This design was run with modified .lib files in place of the original ASAP7 PDK's. Gate delays, capacitances and power were changed (see the excerpt below), so these are not the results of the original ASAP7. The PDK's .lef, .gds and wire RC files are unchanged.

## src/rtl/vga_vu_display.sv

```systemverilog
// VGA timing generator with an N-channel horizontal bar VU meter and per-channel peak markers.
// Colour, sync and frame_start are registered one cycle after the h/v counters.
module vga_vu_display #(
    parameter int THADDR    = 640,
    parameter int THFP      = 16,
    parameter int THS       = 96,
    parameter int THBP      = 48,
    parameter int THBD      = 0,
    parameter int TVADDR    = 480,
    parameter int TVFP      = 10,
    parameter int TVS       = 2,
    parameter int TVBP      = 33,
    parameter int TVBD      = 0,
    parameter bit H_POL     = 1'b0,
    parameter bit V_POL     = 1'b0,
    parameter int N_CH      = 2,
    parameter int LVL_W     = 8,
    parameter int PEAK_HOLD = 30
) (
    input  logic                    pixel_clock,
    input  logic                    reset,
    input  logic [N_CH*LVL_W-1:0]   level,
    input  logic                    level_valid,
    output logic                    h_sync,
    output logic                    v_sync,
    output logic [2:0]              red,
    output logic [2:0]              green,
    output logic [1:0]              blue,
    output logic                    frame_start
);

    localparam int HTOTAL = THADDR + 2*THBD + THFP + THS + THBP;
    localparam int VTOTAL = TVADDR + 2*TVBD + TVFP + TVS + TVBP;
    localparam int HW     = $clog2(HTOTAL);
    localparam int VW     = $clog2(VTOTAL);
    localparam int PW     = LVL_W + $clog2(THADDR);
    localparam int HDW    = $clog2(PEAK_HOLD + 2);
    localparam int BAND   = TVADDR / N_CH;

    localparam logic [HW-1:0]  H_LAST   = HW'(HTOTAL - 1);
    localparam logic [VW-1:0]  V_LAST   = VW'(VTOTAL - 1);
    localparam logic [HW-1:0]  H_ADDR   = HW'(THADDR);
    localparam logic [VW-1:0]  V_ADDR   = VW'(TVADDR);
    localparam logic [HW-1:0]  HB_FIRST = HW'(THADDR + THBD);
    localparam logic [HW-1:0]  HB_LAST  = HW'(HTOTAL - THBD - 1);
    localparam logic [VW-1:0]  VB_FIRST = VW'(TVADDR + TVBD);
    localparam logic [VW-1:0]  VB_LAST  = VW'(VTOTAL - TVBD - 1);
    localparam logic [HW-1:0]  HS_FIRST = HW'(THADDR + THBD + THFP);
    localparam logic [HW-1:0]  HS_LAST  = HW'(THADDR + THBD + THFP + THS - 1);
    localparam logic [VW-1:0]  VS_FIRST = VW'(TVADDR + TVBD + TVFP);
    localparam logic [VW-1:0]  VS_LAST  = VW'(TVADDR + TVBD + TVFP + TVS - 1);
    localparam logic [HW-1:0]  Z_GREEN  = HW'((5*THADDR)/8);
    localparam logic [HW-1:0]  Z_YELLOW = HW'((7*THADDR)/8);
    localparam logic [HDW-1:0] HOLD_INIT = HDW'(PEAK_HOLD);

    logic [HW-1:0]    r_h;
    logic [VW-1:0]    r_v;
    logic [LVL_W-1:0] r_shadow [N_CH];
    logic [LVL_W-1:0] r_peak   [N_CH];
    logic [HDW-1:0]   r_hold   [N_CH];
    logic [HW-1:0]    r_thr    [N_CH];
    logic [HW-1:0]    r_pk     [N_CH];

    logic [LVL_W-1:0] w_peak_nxt [N_CH];
    logic [HDW-1:0]   w_hold_nxt [N_CH];
    logic             w_h_last, w_v_last, w_frame_end;
    logic             w_blank, w_border, w_in_band;
    logic [HW-1:0]    w_thr_sel, w_pk_sel;
    logic [2:0]       w_r, w_g;
    logic [1:0]       w_b;

    // Column index for a level: full-width product so the shift never loses bits.
    function automatic logic [HW-1:0] col_of(input logic [LVL_W-1:0] lv);
        logic [PW-1:0] prod;
        prod = PW'(lv) * PW'(THADDR);
        return HW'(prod >> LVL_W);
    endfunction

    assign w_h_last    = (r_h == H_LAST);
    assign w_v_last    = (r_v == V_LAST);
    assign w_frame_end = w_h_last && w_v_last;

    always_ff @(posedge pixel_clock or negedge reset) begin
        if (!reset) begin
            r_h <= '0;
            r_v <= '0;
        end else if (w_h_last) begin
            r_h <= '0;
            r_v <= w_v_last ? '0 : r_v + 1'b1;
        end else begin
            r_h <= r_h + 1'b1;
        end
    end

    always_comb begin
        for (int i = 0; i < N_CH; i++) begin
            w_peak_nxt[i] = r_peak[i];
            w_hold_nxt[i] = r_hold[i];
            if (r_shadow[i] >= r_peak[i]) begin
                w_peak_nxt[i] = r_shadow[i];
                w_hold_nxt[i] = HOLD_INIT;
            end else if (r_hold[i] != '0) begin
                w_hold_nxt[i] = r_hold[i] - 1'b1;
            end else if (r_peak[i] != '0) begin
                w_peak_nxt[i] = r_peak[i] - 1'b1;
            end
        end
    end

    // Shadow capture and once-per-frame display/peak update; the update reads the pre-edge shadow.
    always_ff @(posedge pixel_clock or negedge reset) begin
        if (!reset) begin
            for (int i = 0; i < N_CH; i++) begin
                r_shadow[i] <= '0;
                r_peak[i]   <= '0;
                r_hold[i]   <= '0;
                r_thr[i]    <= '0;
                r_pk[i]     <= '0;
            end
        end else begin
            for (int i = 0; i < N_CH; i++) begin
                if (level_valid)
                    r_shadow[i] <= level[i*LVL_W +: LVL_W];
                if (w_frame_end) begin
                    r_thr[i]  <= col_of(r_shadow[i]);
                    r_peak[i] <= w_peak_nxt[i];
                    r_hold[i] <= w_hold_nxt[i];
                    r_pk[i]   <= col_of(w_peak_nxt[i]);
                end
            end
        end
    end

    assign w_blank  = (r_h >= HB_FIRST && r_h <= HB_LAST) || (r_v >= VB_FIRST && r_v <= VB_LAST);
    assign w_border = (r_h >= H_ADDR) || (r_v >= V_ADDR);

    always_comb begin
        w_r       = '0;
        w_g       = '0;
        w_b       = '0;
        w_in_band = 1'b0;
        w_thr_sel = '0;
        w_pk_sel  = '0;
        // Descending scan: the last hit is the lowest band whose upper bound lies above r_v.
        for (int i = N_CH - 1; i >= 0; i--) begin
            if (r_v < VW'((i + 1) * BAND)) begin
                w_in_band = 1'b1;
                w_thr_sel = r_thr[i];
                w_pk_sel  = r_pk[i];
            end
        end
        if (!w_blank) begin
            if (w_border) begin
                w_b = 2'd3;
            end else if (w_in_band) begin
                if (r_h == w_pk_sel) begin
                    w_r = 3'd7;
                    w_g = 3'd7;
                    w_b = 2'd3;
                end else if (r_h < w_thr_sel) begin
                    if (r_h < Z_GREEN) begin
                        w_g = 3'd7;
                    end else if (r_h < Z_YELLOW) begin
                        w_r = 3'd7;
                        w_g = 3'd7;
                    end else begin
                        w_r = 3'd7;
                    end
                end
            end
        end
    end

    always_ff @(posedge pixel_clock or negedge reset) begin
        if (!reset) begin
            h_sync      <= ~H_POL;
            v_sync      <= ~V_POL;
            red         <= '0;
            green       <= '0;
            blue        <= '0;
            frame_start <= 1'b0;
        end else begin
            h_sync      <= (r_h >= HS_FIRST && r_h <= HS_LAST) ? H_POL : ~H_POL;
            v_sync      <= (r_v >= VS_FIRST && r_v <= VS_LAST) ? V_POL : ~V_POL;
            red         <= w_r;
            green       <= w_g;
            blue        <= w_b;
            frame_start <= (r_h == '0) && (r_v == '0);
        end
    end

endmodule

```

## config.mk

```make
export PLATFORM = asap7
export DESIGN_NAME = vga_vu_display
export DESIGN_NICKNAME = d
export VERILOG_FILES = /design/src/rtl/vga_vu_display.sv
export SDC_FILE = /design/constraint.sdc
export NUM_CORES = 1
export LEC_CHECK = 0
export BC_NLDM_LIB_FILES = /design/modified/asap7sc7p5t_AO_RVT_FF_nldm_211120.lib /design/modified/asap7sc7p5t_INVBUF_RVT_FF_nldm_220122.lib /design/modified/asap7sc7p5t_OA_RVT_FF_nldm_211120.lib /design/modified/asap7sc7p5t_SIMPLE_RVT_FF_nldm_211120.lib /design/modified/asap7sc7p5t_SEQ_RVT_FF_nldm_220123.lib
export BUFFER_PORTS_ARGS = -buffer_cell BUFx4_ASAP7_75t_R
export CORE_ASPECT_RATIO = 1.4
export CORE_MARGIN = 0.75
export CORE_UTILIZATION = 63
export CORNER = BC
export DETAILED_ROUTE_END_ITERATION = 10
export PLACE_DENSITY_LB_ADDON = 0.08
export SLEW_MARGIN = 5
export SYNTH_ARGS = -nofsm -noshare
export SYNTH_HDL_FRONTEND = slang
export SYNTH_SLANG_ARGS = --single-unit
```

## constraint.sdc

```tcl
# times in ps, capacitances in fF
create_clock -name pixel_clock -period 630 [get_ports pixel_clock]
set_input_delay 63 -clock pixel_clock [delete_from_list [all_inputs] [get_ports pixel_clock]]
set_output_delay 63 -clock pixel_clock [all_outputs]
set_load 0.5 [all_outputs]
```

## asap7_excerpts/config.mk

```make
# From asap7/config.mk (excerpt)
# The design's config.mk overrides what is set with ?=.
export DONT_USE_CELLS          = *x1p*_ASAP7* *xp*_ASAP7*
export DONT_USE_CELLS          += SDF* ICG*
export IO_PLACER_H             ?= M4
export IO_PLACER_V             ?= M5
export PLACE_DENSITY ?= 0.60
export MIN_ROUTING_LAYER       ?= M2
export MIN_CLK_ROUTING_LAYER   ?= M4
export MAX_ROUTING_LAYER       ?= M7
```

## asap7_excerpts/tech.lef

```lef
# From asap7/lef/asap7_tech_1x_201209.lef (excerpt)
LAYER M2
  TYPE ROUTING ;
  DIRECTION HORIZONTAL ;
  WIDTH 0.018 ;
  PITCH 0.045 0.036 ;
END M2
LAYER M3
  TYPE ROUTING ;
  DIRECTION VERTICAL ;
  PITCH 0.036 ;
  WIDTH 0.018 ;
END M3
LAYER M4
  TYPE ROUTING ;
  DIRECTION HORIZONTAL ;
  PITCH 0.048 ;
  WIDTH 0.024 ;
END M4
LAYER M5
  TYPE ROUTING ;
  DIRECTION VERTICAL ;
  PITCH 0.048 ;
  WIDTH 0.024 ;
END M5
LAYER M6
  TYPE ROUTING ;
  DIRECTION HORIZONTAL ;
  PITCH 0.064 ;
  WIDTH 0.032 ;
END M6
LAYER M7
  TYPE ROUTING ;
  DIRECTION VERTICAL ;
  PITCH 0.064 ;
  WIDTH 0.032 ;
  TYPE ROUTING ;
  DIRECTION VERTICAL ;
END M7
# From asap7/lef/asap7sc7p5t_28_R_1x_220121a.lef (excerpt)
SITE asap7sc7p5t
  CLASS CORE ;
  SIZE 0.054 BY 0.270 ;
END asap7sc7p5t
```

## asap7_excerpts/setRC.tcl

```tcl
# From asap7/setRC.tcl (excerpt)
# Resistance in kohm and capacitance in fF, per um of wire. Final timing uses extracted values instead.
set_layer_rc -layer M2 -resistance 4.62311E-02 -capacitance 1.84542E-01
set_layer_rc -layer M3 -resistance 3.63251E-02 -capacitance 1.53955E-01
set_layer_rc -layer M4 -resistance 2.03083E-02 -capacitance 1.89434E-01
set_layer_rc -layer M5 -resistance 1.93005E-02 -capacitance 1.71593E-01
set_layer_rc -layer M6 -resistance 1.18619E-02 -capacitance 1.76146E-01
set_layer_rc -layer M7 -resistance 1.25311E-02 -capacitance 1.47030E-01
set_wire_rc -signal -resistance 3.23151E-02 -capacitance 1.73323E-01
set_wire_rc -clock -resistance 5.13971E-02 -capacitance 1.44549E-01
```

## asap7_excerpts/modified/cells.lib

```liberty
/* Modified .lib (not the original ASAP7 values) */
/* An excerpt, not the whole library; the values are the modified ones that the flow read. It holds,
   for a selection of cell families, the type with the most total area after synthesis (run 1). It
   also covers part of the worst setup path after synthesis (run 1). Delay tables are given for some
   arcs of that path, cut to the rows and columns near its slews and loads. Where several tables fit
   an arc's edges, the slowest sets its delay; tables that set no delay on this path are left out.
   The other tables are samples, cut to their first index points. Units and nominal conditions, the
   same in each file, are given once. Other cells, attributes and tables are omitted. */
/* /design/modified/asap7sc7p5t_AO_RVT_FF_nldm_211120.lib (modified) */
library (asap7sc7p5t_AO_RVT_FF_nldm_211120) {
  delay_model : table_lookup;
  capacitive_load_unit (1,ff);
  leakage_power_unit : "1pW";
  time_unit : "1ps";
  voltage_unit : "1V";
  nom_voltage : 0.77;
  lu_table_template (delay_template_7x7_x1) {
    variable_1 : input_net_transition;
    variable_2 : total_output_net_capacitance;
  }
  power_lut_template (power_template_7x7_x1) {
    variable_1 : input_transition_time;
    variable_2 : total_output_net_capacitance;
  }
  cell (AO21x1_ASAP7_75t_R) {
    area : 0.08748;
    leakage_power () {
      value : 132.864;
    }
    pin (Y) {
      direction : output;
      function : "(A1 * A2) + (B)";
      timing () {
        related_pin : "A2";
        timing_sense : positive_unate;
        timing_type : combinational;
        cell_rise (delay_template_7x7_x1) {
          index_1 ("40, 80");
          index_2 ("0.72, 1.44, 2.88");
          values ( \
            "19.5748, 21.9998, 26.3687", \
            "23.4064, 25.8762, 30.2089" \
          );
        }
      }
      internal_power () {
        related_pin : "B";
        when : "(!A1 * !A2)";
        rise_power (power_template_7x7_x1) {
          index_1 ("5, 10, 20");
          index_2 ("0.72, 1.44");
          values ( \
            "0.10837, 0.113468", \
            "0.103166, 0.107361", \
            "0.10012, 0.103922" \
          );
        }
      }
    }
    pin (A1) {
      direction : input;
      capacitance : 0.527007;
    }
    pin (A2) {
      direction : input;
      capacitance : 0.539047;
    }
    pin (B) {
      direction : input;
      capacitance : 0.539294;
    }
  }
}
/* /design/modified/asap7sc7p5t_INVBUF_RVT_FF_nldm_220122.lib (modified) */
library (asap7sc7p5t_INVBUF_RVT_FF_nldm_211120) {
  lu_table_template (delay_template_7x7_x1) {
    variable_1 : input_net_transition;
    variable_2 : total_output_net_capacitance;
  }
  cell (BUFx2_ASAP7_75t_R) {
    area : 0.0729;
    leakage_power () {
      value : 145.254;
    }
    pin (Y) {
      direction : output;
      function : "A";
    }
    pin (A) {
      direction : input;
      capacitance : 0.490486;
    }
  }
  cell (BUFx6f_ASAP7_75t_R) {
    area : 0.1458;
    pin (Y) {
      direction : output;
      function : "A";
      timing () {
        related_pin : "A";
        timing_sense : positive_unate;
        timing_type : combinational;
        cell_fall (delay_template_7x7_x1) {
          index_1 ("10, 20");
          index_2 ("2.88, 5.76");
          values ( \
            "17.3746, 19.4793", \
            "21.3728, 23.5101" \
          );
        }
      }
    }
    pin (A) {
      direction : input;
      capacitance : 1.13319;
    }
  }
  cell (INVx1_ASAP7_75t_R) {
    area : 0.04374;
    leakage_power () {
      value : 49.9028;
    }
    pin (Y) {
      direction : output;
      function : "!A";
    }
    pin (A) {
      direction : input;
      capacitance : 0.670042;
    }
  }
  cell (INVx2_ASAP7_75t_R) {
    area : 0.05832;
    pin (Y) {
      direction : output;
      function : "!A";
      timing () {
        related_pin : "A";
        timing_sense : negative_unate;
        timing_type : combinational;
        cell_fall (delay_template_7x7_x1) {
          index_1 ("10, 20");
          index_2 ("2.88, 5.76");
          values ( \
            "10.6264, 15.3961", \
            "13.587, 19.5284" \
          );
        }
      }
    }
    pin (A) {
      direction : input;
      capacitance : 1.29404;
    }
  }
}
/* /design/modified/asap7sc7p5t_OA_RVT_FF_nldm_211120.lib (modified) */
library (asap7sc7p5t_OA_RVT_FF_nldm_211120) {
  lu_table_template (delay_template_7x7_x1) {
    variable_1 : input_net_transition;
    variable_2 : total_output_net_capacitance;
  }
  cell (OA211x2_ASAP7_75t_R) {
    area : 0.11664;
    pin (Y) {
      direction : output;
      function : "(A1 * B * C) + (A2 * B * C)";
      timing () {
        related_pin : "B";
        timing_sense : positive_unate;
        timing_type : combinational;
        when : "(A1 * A2 * C)";
        cell_fall (delay_template_7x7_x1) {
          index_1 ("20, 40, 80");
          index_2 ("1.44, 2.88");
          values ( \
            "48.4515, 53.059", \
            "59.5877, 64.1435", \
            "77.893, 82.8005" \
          );
        }
      }
    }
    pin (A1) {
      direction : input;
      capacitance : 0.492461;
    }
    pin (A2) {
      direction : input;
      capacitance : 0.519081;
    }
    pin (B) {
      direction : input;
      capacitance : 0.397685;
    }
    pin (C) {
      direction : input;
      capacitance : 0.407008;
    }
  }
  cell (OA21x2_ASAP7_75t_R) {
    area : 0.10206;
    leakage_power () {
      value : 210.74;
    }
    pin (Y) {
      direction : output;
      function : "(A1 * B) + (A2 * B)";
    }
    pin (A1) {
      direction : input;
      capacitance : 0.562705;
    }
    pin (A2) {
      direction : input;
      capacitance : 0.590126;
    }
    pin (B) {
      direction : input;
      capacitance : 0.579052;
    }
  }
  cell (OAI21x1_ASAP7_75t_R) {
    area : 0.11664;
    pin (Y) {
      direction : output;
      function : "(!A1 * !A2) + (!B)";
      timing () {
        related_pin : "A1";
        timing_sense : negative_unate;
        timing_type : combinational;
        cell_rise (delay_template_7x7_x1) {
          index_1 ("5, 10, 20");
          index_2 ("2.88, 5.76");
          values ( \
            "21.1952, 32.9498", \
            "23.5739, 35.2806", \
            "28.732, 40.5342" \
          );
        }
      }
    }
    pin (A1) {
      direction : input;
      capacitance : 1.12768;
    }
    pin (A2) {
      direction : input;
      capacitance : 0.981817;
    }
    pin (B) {
      direction : input;
      capacitance : 1.25479;
    }
  }
}
/* /design/modified/asap7sc7p5t_SIMPLE_RVT_FF_nldm_211120.lib (modified) */
library (asap7sc7p5t_SIMPLE_RVT_FF_nldm_250407) {
  lu_table_template (delay_template_7x7) {
    variable_1 : input_net_transition;
    variable_2 : total_output_net_capacitance;
  }
  power_lut_template (power_template_7x7) {
    variable_1 : input_transition_time;
    variable_2 : total_output_net_capacitance;
  }
  cell (AND2x2_ASAP7_75t_R) {
    area : 0.08748;
    cell_leakage_power : 142.568;
    leakage_power () {
      value : 142.568;
    }
    pin (Y) {
      direction : output;
      function : "(A * B)";
      timing () {
        related_pin : "A";
        timing_sense : positive_unate;
        timing_type : combinational;
        cell_rise (delay_template_7x7) {
          index_1 ("5, 10, 20");
          index_2 ("1.44, 2.88, 5.76");
          values ( \
            "15.2462, 17.8568, 22.3601", \
            "16.2638, 18.8719, 23.3693", \
            "18.08, 20.7019, 25.2126" \
          );
        }
      }
    }
    pin (A) {
      direction : input;
      capacitance : 0.486353;
    }
    pin (B) {
      direction : input;
      capacitance : 0.496229;
    }
  }
  cell (FAx1_ASAP7_75t_R) {
    area : 0.20412;
    cell_leakage_power : 170.153;
    leakage_power () {
      value : 170.153;
    }
    pin (CON) {
      direction : output;
      function : "(!A * !B) + (!A * !CI) + (!B * !CI)";
    }
    pin (SN) {
      direction : output;
      function : "(A * B * !CI) + (A * !B * CI) + (!A * B * CI) + (!A * !B * !CI)";
      timing () {
        related_pin : "A";
        timing_sense : positive_unate;
        timing_type : combinational;
        when : "(B * !CI)";
        cell_fall (delay_template_7x7) {
          index_1 ("5, 10, 20");
          index_2 ("0.72, 1.44, 2.88");
          values ( \
            "25.293, 33.7999, 50.6534", \
            "26.5388, 35.08, 51.9585", \
            "28.7085, 37.3359, 54.2725" \
          );
        }
      }
    }
    pin (A) {
      direction : input;
      capacitance : 1.53246;
    }
    pin (B) {
      direction : input;
      capacitance : 1.68148;
    }
    pin (CI) {
      direction : input;
      capacitance : 1.23847;
    }
  }
  cell (NAND2x1_ASAP7_75t_R) {
    area : 0.08748;
    cell_leakage_power : 165.032;
    leakage_power () {
      value : 165.032;
    }
    pin (Y) {
      direction : output;
      function : "(!A) + (!B)";
      timing () {
        related_pin : "A";
        timing_sense : negative_unate;
        timing_type : combinational;
        cell_rise (delay_template_7x7) {
          index_1 ("5, 10, 20");
          index_2 ("0.72, 1.44");
          values ( \
            "7.91004, 9.95234", \
            "9.58186, 11.6364", \
            "12.5402, 14.9847" \
          );
        }
      }
    }
    pin (A) {
      direction : input;
      capacitance : 0.981872;
    }
    pin (B) {
      direction : input;
      capacitance : 0.9833;
    }
  }
  cell (NOR2x1_ASAP7_75t_R) {
    area : 0.08748;
    cell_leakage_power : 99.5442;
    leakage_power () {
      value : 99.5442;
    }
    pin (Y) {
      direction : output;
      function : "(!A * !B)";
      timing () {
        related_pin : "A";
        timing_sense : negative_unate;
        timing_type : combinational;
        cell_rise (delay_template_7x7) {
          index_1 ("5, 10, 20");
          index_2 ("0.72, 1.44");
          values ( \
            "10.2966, 13.1634", \
            "12.1461, 15.1044", \
            "14.5289, 18.0559" \
          );
        }
      }
    }
    pin (A) {
      direction : input;
      capacitance : 0.838869;
    }
    pin (B) {
      direction : input;
      capacitance : 0.850226;
    }
  }
  cell (OR3x1_ASAP7_75t_R) {
    area : 0.08748;
    cell_leakage_power : 134.692;
    leakage_power () {
      value : 134.692;
    }
    pin (Y) {
      direction : output;
      function : "(A) + (B) + (C)";
      timing () {
        related_pin : "A";
        timing_sense : positive_unate;
        timing_type : combinational;
        cell_rise (delay_template_7x7) {
          index_1 ("5, 10, 20");
          index_2 ("0.72, 1.44, 2.88");
          values ( \
            "8.68741, 10.4975, 13.8902", \
            "9.91121, 11.7236, 15.1229", \
            "11.5828, 13.4213, 16.8671" \
          );
        }
      }
    }
    pin (A) {
      direction : input;
      capacitance : 0.673306;
    }
    pin (B) {
      direction : input;
      capacitance : 0.631583;
    }
    pin (C) {
      direction : input;
      capacitance : 0.665656;
    }
  }
  cell (TIEHIx1_ASAP7_75t_R) {
    area : 0.04374;
    cell_leakage_power : 1.46159;
    leakage_power () {
      value : 1.46159;
    }
    pin (H) {
      direction : output;
      function : "1";
    }
  }
  cell (XNOR2x2_ASAP7_75t_R) {
    area : 0.16038;
    cell_leakage_power : 211.48;
    leakage_power () {
      value : 211.48;
    }
    pin (Y) {
      direction : output;
      function : "(A * B) + (!A * !B)";
      timing () {
        related_pin : "A";
        timing_sense : non_unate;
        timing_type : combinational;
        cell_rise (delay_template_7x7) {
          index_1 ("5, 10, 20");
          index_2 ("1.44, 2.88");
          values ( \
            "21.7721, 24.1528", \
            "22.9852, 25.3717", \
            "25.1085, 27.4919" \
          );
        }
      }
      internal_power () {
        related_pin : "B";
        rise_power (power_template_7x7) {
          index_1 ("5, 10");
          index_2 ("1.44, 2.88");
          values ( \
            "1.17876, 1.19736", \
            "1.1675, 1.18499" \
          );
        }
      }
    }
    pin (A) {
      direction : input;
      capacitance : 0.952371;
    }
    pin (B) {
      direction : input;
      capacitance : 0.892619;
    }
  }
}
/* /design/modified/asap7sc7p5t_SEQ_RVT_FF_nldm_220123.lib (modified) */
library (asap7sc7p5t_SEQ_RVT_FF_nldm_220123) {
  lu_table_template (delay_template_7x7) {
    variable_1 : input_net_transition;
    variable_2 : total_output_net_capacitance;
  }
  power_lut_template (passive_power_template_7x1) {
    variable_1 : input_transition_time;
  }
  cell (DFFASRHQNx1_ASAP7_75t_R) {
    area : 0.37908;
    leakage_power () {
      value : 270.753;
    }
    pin (QN) {
      direction : output;
      function : "IQN";
      timing () {
        related_pin : "CLK";
        timing_sense : non_unate;
        timing_type : rising_edge;
        cell_fall (delay_template_7x7) {
          index_1 ("5, 10, 20");
          index_2 ("2.88, 5.76");
          values ( \
            "59.8484, 72.1791", \
            "61.817, 74.1439", \
            "65.4068, 77.7344" \
          );
        }
      }
    }
    pin (CLK) {
      direction : input;
      capacitance : 0.447805;
      internal_power () {
        when : "(!D * !RESETN * !SETN * !QN)";
        rise_power (passive_power_template_7x1) {
          index_1 ("5, 10, 20");
          values ( \
            "0.371295, 0.365923, 0.360719" \
          );
        }
      }
    }
    pin (D) {
      direction : input;
      capacitance : 0.554852;
    }
    pin (RESETN) {
      direction : input;
      capacitance : 0.714589;
    }
    pin (SETN) {
      direction : input;
      capacitance : 1.03637;
    }
    ff (IQN,IQNN) {
      clear : "!SETN";
      clocked_on : "CLK";
      next_state : "!D";
      preset : "!RESETN";
    }
  }
}
```

The following results are with the modified .lib, not the original.
Word-level counts from Yosys, hierarchy flattened
Cells that the tools add are included.
{"block": "totals", "reg_bits": 113, "latch_bits": 0, "ramBits": 0, "rom_bits": 0, "inputBits": 19, "output_inout_bits": 11, "wordCells": 101, "mem_count": 0}
{"block": "op_classes", "addsub": 6, "mul": 4, "div": 0, "magnitude_cmp": 15, "eq_ne": 3, "shifts": 0, "muxes": 37, "n_bitwise": 0, "reduce_logical": 18}
{"op": "$mux 10", "n": 6}
{"op": "$mux 8", "n": 6}
{"op": "$mul 8x3->11 const B", "n": 4}
{"op": "$mux 3", "n": 13}
{"op": "$le 10x10->1 const B", "n": 3}
{"op": "$add 10x1->10 const B", "n": 2}
{"op": "$eq 10x10->1 const B", "n": 2}
{"op": "$ge 10x10->1 const B", "n": 2}
{"op": "$ge 10x9->1 const B", "n": 2}
{"op": "$logic_not 10->1", "n": 2}
{"op": "$lt 10x9->1 const B", "n": 2}
{"op": "$mux 5", "n": 4}
{"op": "$ge 8x8->1", "n": 2}
{"op": "$reduce_bool 8->1", "n": 2}
{"op": "$sub 8x1->8 const B", "n": 2}
{"op": "$eq 10x10->1", "n": 1}
{"op": "$le 10x9->1 const B", "n": 1}
{"op": "$lt 10x10->1", "n": 1}
{"op": "$lt 10x10->1 const B", "n": 1}
{"op": "$lt 10x8->1 const B", "n": 1}
{"op": "$reduce_bool 5->1", "n": 2}
{"op": "$sub 5x1->5 const B", "n": 2}
{"op": "$mux 2", "n": 4}
{"op": "$logic_and 1x1->1", "n": 6}
{"op": "4 further kinds", "n": 10}

Depth between registers and ports, before layout
Gate-level depths: netlist (run 1).
{"block": "logic_depth", "word_depth": 9, "depth_mapped": 16}

Worst setup path after synthesis (run 1)
Ideal clock, no wire load.
{"block": "synth_timing", "path_kind": "register to register", "startpoint": "register r_shadow[0] (netlist bit)", "endpoint": "register r_pk[9] (netlist bit)", "arrival_time_ps": 442.8, "required_time_ps": 611.2, "setup_slack_ps": 168.4, "stages_incl_launch_ff": 15, "n_path_buf": 2, "period_less_slack_ps": 461.6, "path_cell_list": "DFFASRHQNx1 -> OA211x2 -> OA22x2 -> OA22x2 -> BUFx6f -> OAI21x1 -> AO21x1 -> BUFx3 -> INVx2 -> FAx1 -> INVx1 -> AO21x1 -> OA21x2 -> OA211x2 -> AO21x2"}
{"item": "from (decl)", "line_no": "58", "source": "logic [LVL_W-1:0] r_shadow [N_CH];"}
{"item": "from (signal, indexed assignment)", "line_no": "123", "source": "r_shadow[i] <= level[i*LVL_W +: LVL_W];"}
{"item": "to (signal, indexed assignment)", "line_no": "128", "source": "r_pk[i] <= col_of(w_peak_nxt[i]);"}
{"item": "to (decl)", "line_no": "62", "source": "logic [HW-1:0] r_pk [N_CH];"}

Worst setup path after layout (run 1)
{"block": "layout_timing", "startpoint": "register r_peak[0] (netlist bit)", "endpoint": "register r_pk[9] (netlist bit)"}
{"block": "layout_via", "elab_chain_len": 5, "elab_cells_between_ends": 7, "cone_classes": "add/sub (1); mul (1); order compare (1); mux (3); reduce/logical (1)"}
{"item": "from (decl)", "line_no": "59", "source": "logic [LVL_W-1:0] r_peak [N_CH];"}
{"item": "from (signal, indexed assignment)", "line_no": "126", "source": "r_peak[i] <= w_peak_nxt[i];"}
{"item": "$sub 8x1->8 or $reduce_bool 8->1 (tied branches)", "line_no": "105, 104"}
{"item": "$mux 8", "line_no": "104", "source": "end else if (r_peak[i] != '0) begin"}
{"item": "$mux 8", "line_no": "102", "source": "end else if (r_hold[i] != '0) begin"}
{"item": "$mux 8 *", "line_no": "99", "source": "if (r_shadow[i] >= r_peak[i]) begin"}
{"item": "$mul 8x3->11 *", "line_no": "75", "source": "prod = PW'(lv) * PW'(THADDR);"}
Every way passes the cells marked *; elsewhere a longest branch is shown, timed or not.
A chain may end at the register's enable or synchronous reset.

The excerpt's cells in the synthesized netlist (run 1)
{"cell": "DFFASRHQNx1", "n": 106, "area_um2": 40.182}
{"cell": "XNOR2x2", "n": 52, "area_um2": 8.340}
{"cell": "AO21x1", "n": 73, "area_um2": 6.386}
{"cell": "NOR2x1", "n": 59, "area_um2": 5.161}
{"cell": "BUFx2", "n": 68, "area_um2": 4.957}
{"cell": "AND2x2", "n": 48, "area_um2": 4.199}
{"cell": "OA21x2", "n": 40, "area_um2": 4.082}
{"cell": "OA211x2", "n": 34, "area_um2": 3.966}
{"cell": "NAND2x1", "n": 45, "area_um2": 3.937}
{"cell": "INVx1", "n": 67, "area_um2": 2.931}
{"cell": "FAx1", "n": 11, "area_um2": 2.245}
{"cell": "OR3x1", "n": 24, "area_um2": 2.100}
{"cell": "OAI21x1", "n": 14, "area_um2": 1.633}
{"cell": "BUFx6f", "n": 2, "area_um2": 0.292}
{"cell": "INVx2", "n": 1, "area_um2": 0.058}
{"cell": "TIEHIx1", "n": 1, "area_um2": 0.044}
{"cell": "other types (26)", "n": 220, "area_um2": 26.667}
{"cell": "total", "n": 865, "area_um2": 117.179}

Cell delays on the worst setup path before layout (run 1)
Ideal clock, no wire load.
{"block": "synth_launch", "path_kind": "register to register", "launch_clock_arrival_ps": 0.0}
{"cell": "DFFASRHQNx1", "pins": "CLK to QN", "edges": "rise to fall", "in_slew_ps": 0.0, "fanout": 5, "load_cap_fF": 3.02, "arc_delay_ps": 58.5}
{"cell": "OA211x2", "pins": "B to Y", "edges": "fall to fall", "in_slew_ps": 35.2, "fanout": 1, "load_cap_fF": 0.51, "arc_delay_ps": 54.0}
{"cell": "OA22x2", "pins": "B1 to Y", "edges": "fall to fall", "in_slew_ps": 14.3, "fanout": 1, "load_cap_fF": 0.51, "arc_delay_ps": 31.1}
{"cell": "OA22x2", "pins": "B1 to Y", "edges": "fall to fall", "in_slew_ps": 10.3, "fanout": 2, "load_cap_fF": 1.62, "arc_delay_ps": 32.7}
{"cell": "BUFx6f", "pins": "A to Y", "edges": "fall to fall", "in_slew_ps": 14.6, "fanout": 10, "load_cap_fF": 5.62, "arc_delay_ps": 21.2}
{"cell": "OAI21x1", "pins": "A1 to Y", "edges": "fall to rise", "in_slew_ps": 10.9, "fanout": 8, "load_cap_fF": 4.95, "arc_delay_ps": 32.4}
{"cell": "AO21x1", "pins": "A2 to Y", "edges": "rise to rise", "in_slew_ps": 55.5, "fanout": 1, "load_cap_fF": 0.59, "arc_delay_ps": 20.6}
{"cell": "BUFx3", "pins": "A to Y", "edges": "rise to rise", "in_slew_ps": 8.6, "fanout": 6, "load_cap_fF": 4.97, "arc_delay_ps": 21.4}
{"cell": "INVx2", "pins": "A to Y", "edges": "rise to fall", "in_slew_ps": 17.1, "fanout": 5, "load_cap_fF": 4.28, "arc_delay_ps": 15.5}
{"cell": "FAx1", "pins": "A to SN", "edges": "fall to fall", "in_slew_ps": 19.6, "fanout": 3, "load_cap_fF": 2.46, "arc_delay_ps": 49.2}
{"cell": "INVx1", "pins": "A to Y", "edges": "fall to rise", "in_slew_ps": 39.8, "fanout": 1, "load_cap_fF": 0.53, "arc_delay_ps": 14.6}
{"cell": "AO21x1", "pins": "B to Y", "edges": "rise to rise", "in_slew_ps": 17.3, "fanout": 1, "load_cap_fF": 0.58, "arc_delay_ps": 13.6}
{"cell": "OA21x2", "pins": "B to Y", "edges": "rise to rise", "in_slew_ps": 7.3, "fanout": 4, "load_cap_fF": 2.69, "arc_delay_ps": 30.2}
{"cell": "OA211x2", "pins": "A1 to Y", "edges": "rise to rise", "in_slew_ps": 20.0, "fanout": 1, "load_cap_fF": 0.53, "arc_delay_ps": 34.8}
{"cell": "AO21x2", "pins": "B to Y", "edges": "rise to rise", "in_slew_ps": 12.1, "fanout": 1, "load_cap_fF": 0.55, "arc_delay_ps": 13.2}
{"block": "synth_capture", "arrival_time_ps": 442.8, "required_time_ps": 611.2, "setup_slack_ps": 168.4}

The following results are with the modified .lib, not the original.
==> impl_metrics.ini, run 1 <==
[clock_tree]
cts_tree = built
insertion_delay_ps = 67
clkSinkCount = 106
cts_setup_buffers = 0
clockBufferDepth = 2
clk_pin_slew_ps = 29
cts_buffers = 9
ctsHtreeMaxLevel = 3
cts_root_buffer = BUFx4

[detailed_routing]
drt-pass1-iter-count = 4
ant_nets = 0
drcViolationCount = 0
vias = 7793
wl_per_cell_um = 2.09
routed_wl_um = 2220
via_per_inst = 7.33
dr.first_iter.drc_count = 191

[status]
status = completed

[timing]
fin_crit_sh_pct = 87.5
rsz0062_at_grt = false
worst_slew_margin_rel_pct = 29.1
hold_violations = 0
fin_ws_ps = 78.8
final.setup.tns_ps = 0
fmax_mhz = 1810
fin_worst_skew_ps = 5.69
setup_viol = 0
min_period_ps = 551
drv_slew = 0
tightest_slew_ps = 227

[floorplanning]
die_y_um = 17.6
die_area_sq_um = 230
die_w_um = 13.0
initial_core_util_pct = 64.0
io_pins = 30
rows = 59
core-area_sq_um = 183

[pwr]
switching_share_pct = 37.5
ir_drop_mv = 1.27
power_density_nw_per_um2 = 3790
power.share.clock_pct = 27.7
power_uw = 473
p_leak_nw = 115
switchingPower_uw = 177
p_comb_share_pct = 34.3
seq_power_share_pct = 38.0
internal_power_uw = 295

[critical_path]
crit_path_start = r_peak[0]$_DFFE_PN0P_
reg2reg_depth = 15
crit_type = reg -> reg
cp-endpoint = r_pk[9]$_DFFE_PN0P_
endpoint_kind = flip-flop
crit_arrival_ps = 601
critPathRequiredTime_ps = 680
critPathMaxFanout = 16
cp-start-kind = flip-flop
rr_endpoint = r_pk[9]$_DFFE_PN0P_
reg2reg_slack_ps = 79
r2r-start = r_peak[0]$_DFFE_PN0P_

[synth]
ys.flop_type = DFFASRHQNx1
netlist_area_sq_um = 117
yosysUniqueCellTypes = 42
yosys.cell_count.top_type = DFFASRHQNx1
yosys-top-cells-count = DFFASRHQNx1 (106), AO21x1 (73), BUFx2 (68)
synthTopCellsByArea = DFFASRHQNx1 (34%), XNOR2x2 (7.1%), AO21x1 (5.4%), NOR2x1 (4.4%), XOR2x2 (4.2%)
syn_inst = 865
synth_seq_cells = 106
synth_top_area_cell = DFFASRHQNx1
avgSynthCellArea_sq_um = 0.135
yosys_warnings = 1
ys_seq_area_share_pct = 34.3
synth_top_area_share_pct = 34.3
async_flop_share_pct = 100

[grt]
grt_use_total_pct = 12.3
grt_max_degree = 59
grt_pass1_wl_um = 3600
grt-ovfl-total = 0
grt_pass1_vias = 7368

[hold_path]
hp-class = in -> reg

[placement]
place.gp.congestion = 0.574
hpwl_um = 1670
io_buffers = 29
preCtsSetupSlack_ps = 90.3

[final_layout]
nets = 970
drive_above_1_share_pct = 32.3
diodes = 0
postLayoutCoreUtil_pct = 68.1
syn2layout_area_growth_pct = 6.46

[run]
drv_cap = 0
[routing by layer]
layer  track usage [%]  vias up  wire (um)
M1                   -     2955          -
M2                26.6     4395        747
M3                29.0      420       1270
M4                1.49       23        172
M5                2.41        0         28
M6                   0        0          0
M7                   0        -          0
[repair_timing]
item,4_1_cts,5_1_grt
hold endpoints to repair,0,1
resized for setup,0,0
hold buffers,0,1
[sequential cells by signal, indices dropped and copies added, names as in the netlist]
register / count
frame_start: 1
r_h: 10
r_v: 10
h_sync: 1
r_hold: 10
red: 1
r_shadow: 16
v_sync: 1
r_thr: 20
green: 1
r_peak: 16
blue: 1
r_pk: 18
[through the flow]
stage | area [sq um] | hold WS, ps | instances
after floorplan | 122 | 30.0 | 970
after global placement | 123 | 50.2 | 1046
after detailed placement | 123 | 49.9 | 1046
after CTS | 125 | 7.00 | 1062
after global routing | 125 | 8.61 | 1063
final | 125 | 12.0 | 1063
[final cells by class]
| class | instances | area [sq um] |
|---|---|---|
| clock buffers | 9 | 0.919 |
| repair buffers | 36 | 3.56 |
| clock inverters | 7 | 0.904 |
| inverters | 70 | 3.16 |
| well taps | 118 | 3.44 |
| fillers | 1012 | 58.5 |
| tie cells | 106 | 4.64 |
| flip-flops and latches | 106 | 40.2 |
| multi-input cells | 611 | 67.9 |
[critical path: stages (launching register included)]
cell	delay, ps
DFFASRHQNx1	55
BUFx3	29
INVx1	14
OA211x2	47
OA22x2	32
OA22x2	48
OAI21x1	61
BUFx3	46
AOI21x1	16
AND2x4	23
FAx1	49
INVx1	17
AO21x1	15
OA21x2	32
OA211x2	36
AO21x2	13
[cells by family after synthesis]
logic type      after synthesis  synth area share, %
buf+inv                     147                 7.74
simple gates                264                 20.7
flops                       106                 34.3
xor+xnor                     83                 11.4
fa+ha+maj                    22                 3.15
other cells                   1               0.0373
compound gates              242                 22.7
[cells in the final DEF, fill, tap and decap left out, drive strengths merged, types with 22 or more instances in the layout]
cell type  instances
AND2              49
AND3              28
AND4              22
AO21              74
AOI21             38
BUF               45
DFFASRHQN        106
INV               76
NAND2             45
NOR2              59
OA21              40
OA211             34
OR3               24
TIEHI            106
XNOR2             52
XOR2              31
[how the worst min path moves through the flow]
stage | startpoint | end | cells after the start
6_report | level[9] | r_shadow[1]$_DFFE_PN0P_ | 2
2_1_floorplan | reset | h_sync$_DFF_PN1_ | 0
5_1_grt | level[1] | r_shadow[9]$_DFFE_PN0P_ | 2
3_5_place_dp | r_thr[8]$_DFFE_PN0P_ | r_thr[8]$_DFFE_PN0P_ | 1
3_3_place_gp | r_thr[8]$_DFFE_PN0P_ | r_thr[8]$_DFFE_PN0P_ | 1
4_1_cts | reset | r_peak[12]$_DFFE_PN0P_ | 1
[power by group through the flow]
stage / combinational, mW / sequential, mW / clock, mW
after floorplan: 0.152 / 0.176 / 0
after global placement: 0.159 / 0.185 / 0
after detailed placement: 0.161 / 0.185 / 0
after CTS: 0.161 / 0.180 / 0.132
after global routing: 0.170 / 0.180 / 0.139
final: 0.162 / 0.180 / 0.131
No activity file was read; power rests on OpenSTA's default activity.
==> run 2, diff against run 1 <==
--- a/config.mk
+++ b/config.mk
@@ -12,7 +12,7 @@
 export CORE_UTILIZATION = 63
 export CORNER = BC
 export DETAILED_ROUTE_END_ITERATION = 10
-export PLACE_DENSITY_LB_ADDON = 0.08
+export PLACE_DENSITY = 0.83
 export SLEW_MARGIN = 5
 export SYNTH_ARGS = -nofsm -noshare
 export SYNTH_HDL_FRONTEND = slang
The following results are with the modified .lib, not the original.
==> impl_metrics.ini, run 2 (synthesis results as in run 1) <==
[clock_tree]
cts_buffers = 9
cts_tree = built
postCtsHoldBufs = 0
cts_root_buffer = BUFx4
ctsHtreeMaxLevel = 3
clockBufferDepth = 2
post_cts_resized = 0
insertion_delay_ps = 66
clk_pin_slew_ps = 29
clkSinkCount = 106
cts_setup_buffers = 0

[timing]
worst_slew_margin_rel_pct = 34.3
final.setup.tns_ps = 0
fin_worst_skew_ps = 4.86
setup_viol = 0
hold_violations = 0
drv_slew = 0
fmax_mhz = 1800
min_period_ps = 556
fin_crit_sh_pct = 88.2
rsz0062_at_grt = false
tightest_slew_ps = 210

[critical_path]
crit_type = reg -> reg
cp-start-kind = flip-flop
r2r-start = r_peak[0]$_DFFE_PN0P_
crit_arrival_ps = 606
reg2reg_depth = 14
crit_path_start = r_peak[0]$_DFFE_PN0P_
endpoint_kind = flip-flop
critPathRequiredTime_ps = 680
critPathMaxFanout = 16

[final_layout]
largest-register = r_thr
nets = 966
reg_top3 = r_thr: 20 flops, r_pk: 18 flops
largest_register_ffs = 20
syn2layout_area_growth_pct = 6.26
seqCellArea_sq_um = 40.2
fill_cells = 974
diodes = 0
drive_above_1_share_pct = 32.0
fin_area_sq_um = 125
layout_common_cells = DFFASRHQNx1 (106), TIEHIx1 (106), AO21x1 (73)
multi_input_area_sq_um = 67.9

[grt]
grt_use_total_pct = 11.5
grt-ovfl-total = 0
grt_pass1_wl_um = 3380
grt_max_degree = 55
grt_pass1_vias = 7077

[placement]
place.gp.congestion = 0.566
hpwl_um = 1560
dpl_cell_area_sq_um = 123
io_buffers = 29

[status]
status = completed

[floorplanning]
die_y_um = 17.6
rows = 59
initial_core_util_pct = 64.0
die_w_um = 13.0
core-area_sq_um = 183
die_area_sq_um = 230
io_pins = 30

[pwr]
ir_drop_mv = 1.43
power_uw = 483
p_leak_nw = 115
power_density_nw_per_um2 = 3880

[detailed_routing]
vias = 7720
drcViolationCount = 0
dr.first_iter.drc_count = 213
wl_per_cell_um = 1.92
drt-pass1-iter-count = 4
ant_nets = 0
via_per_inst = 7.29
routed_wl_um = 2040

[run]
drv_cap = 0

[hold_path]
hp-class = in -> async
run 2: critical path, stage by stage (launching register included):
cell and delay, ps:
DFFASRHQNx1 89, INVx1 20, OA211x2 53, OA22x2 32, OA22x2 47, OAI21x1 63
BUFx6f 38, AOI21x1 13, AND2x4 22, FAx1 49, INVx1 17, AO21x1 14
OA21x2 31, OA211x2 36, AO21x2 14
run 2: path summary, 6_finish.rpt:
path,to,slack [ps]
setup / recovery,r_pk[9]$_DFFE_PN0P_,74
hold / removal,r_peak[8]$_DFFE_PN0P_,1
setup reg to reg,r_pk[9]$_DFFE_PN0P_,74
hold reg to reg,r_thr[8]$_DFFE_PN0P_,53
max in group asynchronous,r_thr[7]$_DFFE_PN0P_,512
min in group pixel_clock,r_shadow[11]$_DFFE_PN0P_,13
run 2: metrics by stage:
step	hold slack [ps]	utilization, %	instances	worst slack [ps]
2_1_floorplan	30.0	-	970	168
3_3_place_gp	52.8	66.9	1043	91.4
3_5_place_dp	53.8	66.9	1043	84.3
4_1_cts	6.01	68.0	1059	77.6
5_1_grt	1.27	68.0	1059	56.0
6_report	1.09	68.0	1059	74.2
run 2: power by group:
| group | total, mW | internal [mW] | leakage (nW) | switching (mW) |
|---|---|---|---|---|
| Sequential | 0.181 | 0.169 | 15.6 | 0.0118 |
| Combinational | 0.158 | 0.0833 | 97.2 | 0.0751 |
| Clock | 0.144 | 0.0601 | 2.48 | 0.0835 |
run 2: final cells by class:
type | count | area share (%)
sequential | 106 | 32.3
multi-input combinational | 611 | 54.6
inverter | 70 | 2.54
clock inverter | 6 | 0.410
tie | 106 | 3.72
tap | 118 | 2.76
clock buffer | 10 | 1.09
timing repair buffer | 32 | 2.63
run 2: per-layer routing:
metal  vias up  wire length [um]  track usage (%)
M6           0                 0                0
M3         368              1140             26.3
M2        4385               710             25.6
M5           0                24             2.26
M1        2948                 -                -
M4          19               157             1.46
M7           -                 0                0
==> run 3, diff against run 2 <==
--- a/config.mk
+++ b/config.mk
@@ -12,7 +12,9 @@
 export CORE_UTILIZATION = 63
 export CORNER = BC
 export DETAILED_ROUTE_END_ITERATION = 10
+export MAX_ROUTING_LAYER = M5
 export PLACE_DENSITY = 0.83
+export SKIP_CTS_REPAIR_TIMING = 1
 export SLEW_MARGIN = 5
 export SYNTH_ARGS = -nofsm -noshare
 export SYNTH_HDL_FRONTEND = slang
The following results are with the modified .lib, not the original.
==> impl_metrics.ini, run 3 (synthesis results as in run 1) <==
[detailed_routing]
drcViolationCount = 0
vias = 7675
dr.first_iter.drc_count = 183
ant_nets = 0
wl_per_cell_um = 1.97
drt-pass1-iter-count = 3
routed_wl_um = 2080
via_per_inst = 7.24

[critical_path]
slowest_stage = DFFASRHQNx1
r2r-start = r_peak[0]$_DFFE_PN0P_
critPathRequiredTime_ps = 680
path_cells = INVx1 > OA211x2 > OA22x2 > OA22x2 > OAI21x1 > BUFx6f > AOI21x1 > AND2x4 > FAx1 > INVx1 > AO21x1 > OA21x2 > OA211x2 > AO21x2
rr_endpoint = r_pk[9]$_DFFE_PN0P_
reg2reg_slack_ps = 71
path_buf_inv = 3
cp-start-kind = flip-flop
endpoint_kind = flip-flop
crit_family = compound AO/OA/AOI/OAI gates
max_stage_delay_ps = 88
critPathMaxFanout = 16
reg2reg_depth = 14
crit_type = reg -> reg
crit_arrival_ps = 609

[grt]
grt_pass1_vias = 7079
grt_use_total_pct = 15.5
grt-ovfl-total = 0
grt_pass1_wl_um = 3470
grt_max_degree = 55

[pwr]
power_density_nw_per_um2 = 4450
p_leak_nw = 118
ir_drop_mv = 1.76
power_uw = 560

[final_layout]
drive_above_1_share_pct = 32.1
postLayoutCoreUtil_pct = 68.8
syn2layout_area_growth_pct = 7.50
nets = 967
largest_register_ffs = 20
fill_cells = 977
largest-register = r_thr
layout_common_cells = DFFASRHQNx1 (106), TIEHIx1 (106), AO21x1 (73)
reg_top3 = r_thr: 20 flops, r_pk: 18 flops
diodes = 0

[timing]
drv_slew = 0
tightest_slew_ps = 213
rsz0062_at_grt = false
min_period_ps = 559
final.setup.tns_ps = 0
setup_viol = 0
fin_worst_skew_ps = 4.63
fmax_mhz = 1790
fin_crit_sh_pct = 88.7
hold_violations = 0
worst_slew_margin_rel_pct = 33.6

[floorplanning]
core-area_sq_um = 183
io_pins = 30
rows = 59
die_area_sq_um = 230
initial_core_util_pct = 64.0
die_y_um = 17.6
die_w_um = 13.0

[hold_path]
min_to = r_shadow[8]$_DFFE_PN0P_
hp-start = level[0]
hp-class = in -> reg
min_delay_path_depth = 2

[clock_tree]
insertion_delay_ps = 66
cts_buffers = 9
cts_tree = built
clk_pin_slew_ps = 29
cts_root_buffer = BUFx4
clkSinkCount = 106
ctsHtreeMaxLevel = 3
clockBufferDepth = 2

[placement]
hpwl_um = 1550
place.gp.congestion = 0.605
io_buffers = 29

[status]
status = completed

[run]
drv_cap = 0
## run 3: power by group
group          internal (mW)  leakage [nW]  total (mW)  switching [mW]
clock network          0.140          5.10       0.220          0.0805
registers              0.169          15.6       0.181          0.0118
logic                 0.0834          97.3       0.159          0.0756
total                  0.392           118       0.560           0.168
## run 3: through the flow
step	hold WS (ps)	setup WS [ps]	std cells	cell area [sq um]
after floorplan	30.0	168	970	122
after global placement	52.8	91.3	1043	123
after detailed placement	53.3	81.8	1043	123
after CTS	5.11	74.9	1059	126
after global routing	6.81	50.5	1060	126
final	12.1	71.0	1060	126
## run 3: worst max-delay path by stage
stage	startpoint	endpoint	slack, ps	cells past startpoint
final	r_peak[0]$_DFFE_PN0P_	r_pk[9]$_DFFE_PN0P_	71	14
after global routing	r_peak[0]$_DFFE_PN0P_	r_pk[9]$_DFFE_PN0P_	51	14
after CTS	r_peak[0]$_DFFE_PN0P_	r_pk[9]$_DFFE_PN0P_	75	14
after detailed placement	r_peak[0]$_DFFE_PN0P_	r_pk[9]$_DFFE_PN0P_	82	14
after global placement	r_peak[0]$_DFFE_PN0P_	r_pk[9]$_DFFE_PN0P_	91	14
after floorplan	r_shadow[0]$_DFFE_PN0P_	r_pk[9]$_DFFE_PN0P_	168	14
## run 3: layout make-up
cell class | count | area [sq um] | area share [%]
repair buffers | 33 | 3.35 | 2.66
inverters | 70 | 3.16 | 2.51
tie cells | 106 | 4.64 | 3.68
clock inverters | 1 | 0.0729 | 0.0579
well taps | 118 | 3.44 | 2.73
flip-flops and latches | 106 | 40.2 | 31.9
multi-input cells | 611 | 67.9 | 53.9
clock buffers | 15 | 3.18 | 2.52
## run 3: metal layers
metal,track usage [%],part of all wire (%),wire (um)
M2,26.8,35,735
M3,26.4,56,1160
M4,1.51,7.4,155
M5,2.59,1.4,30
M6,-,0,0
M7,-,0,0
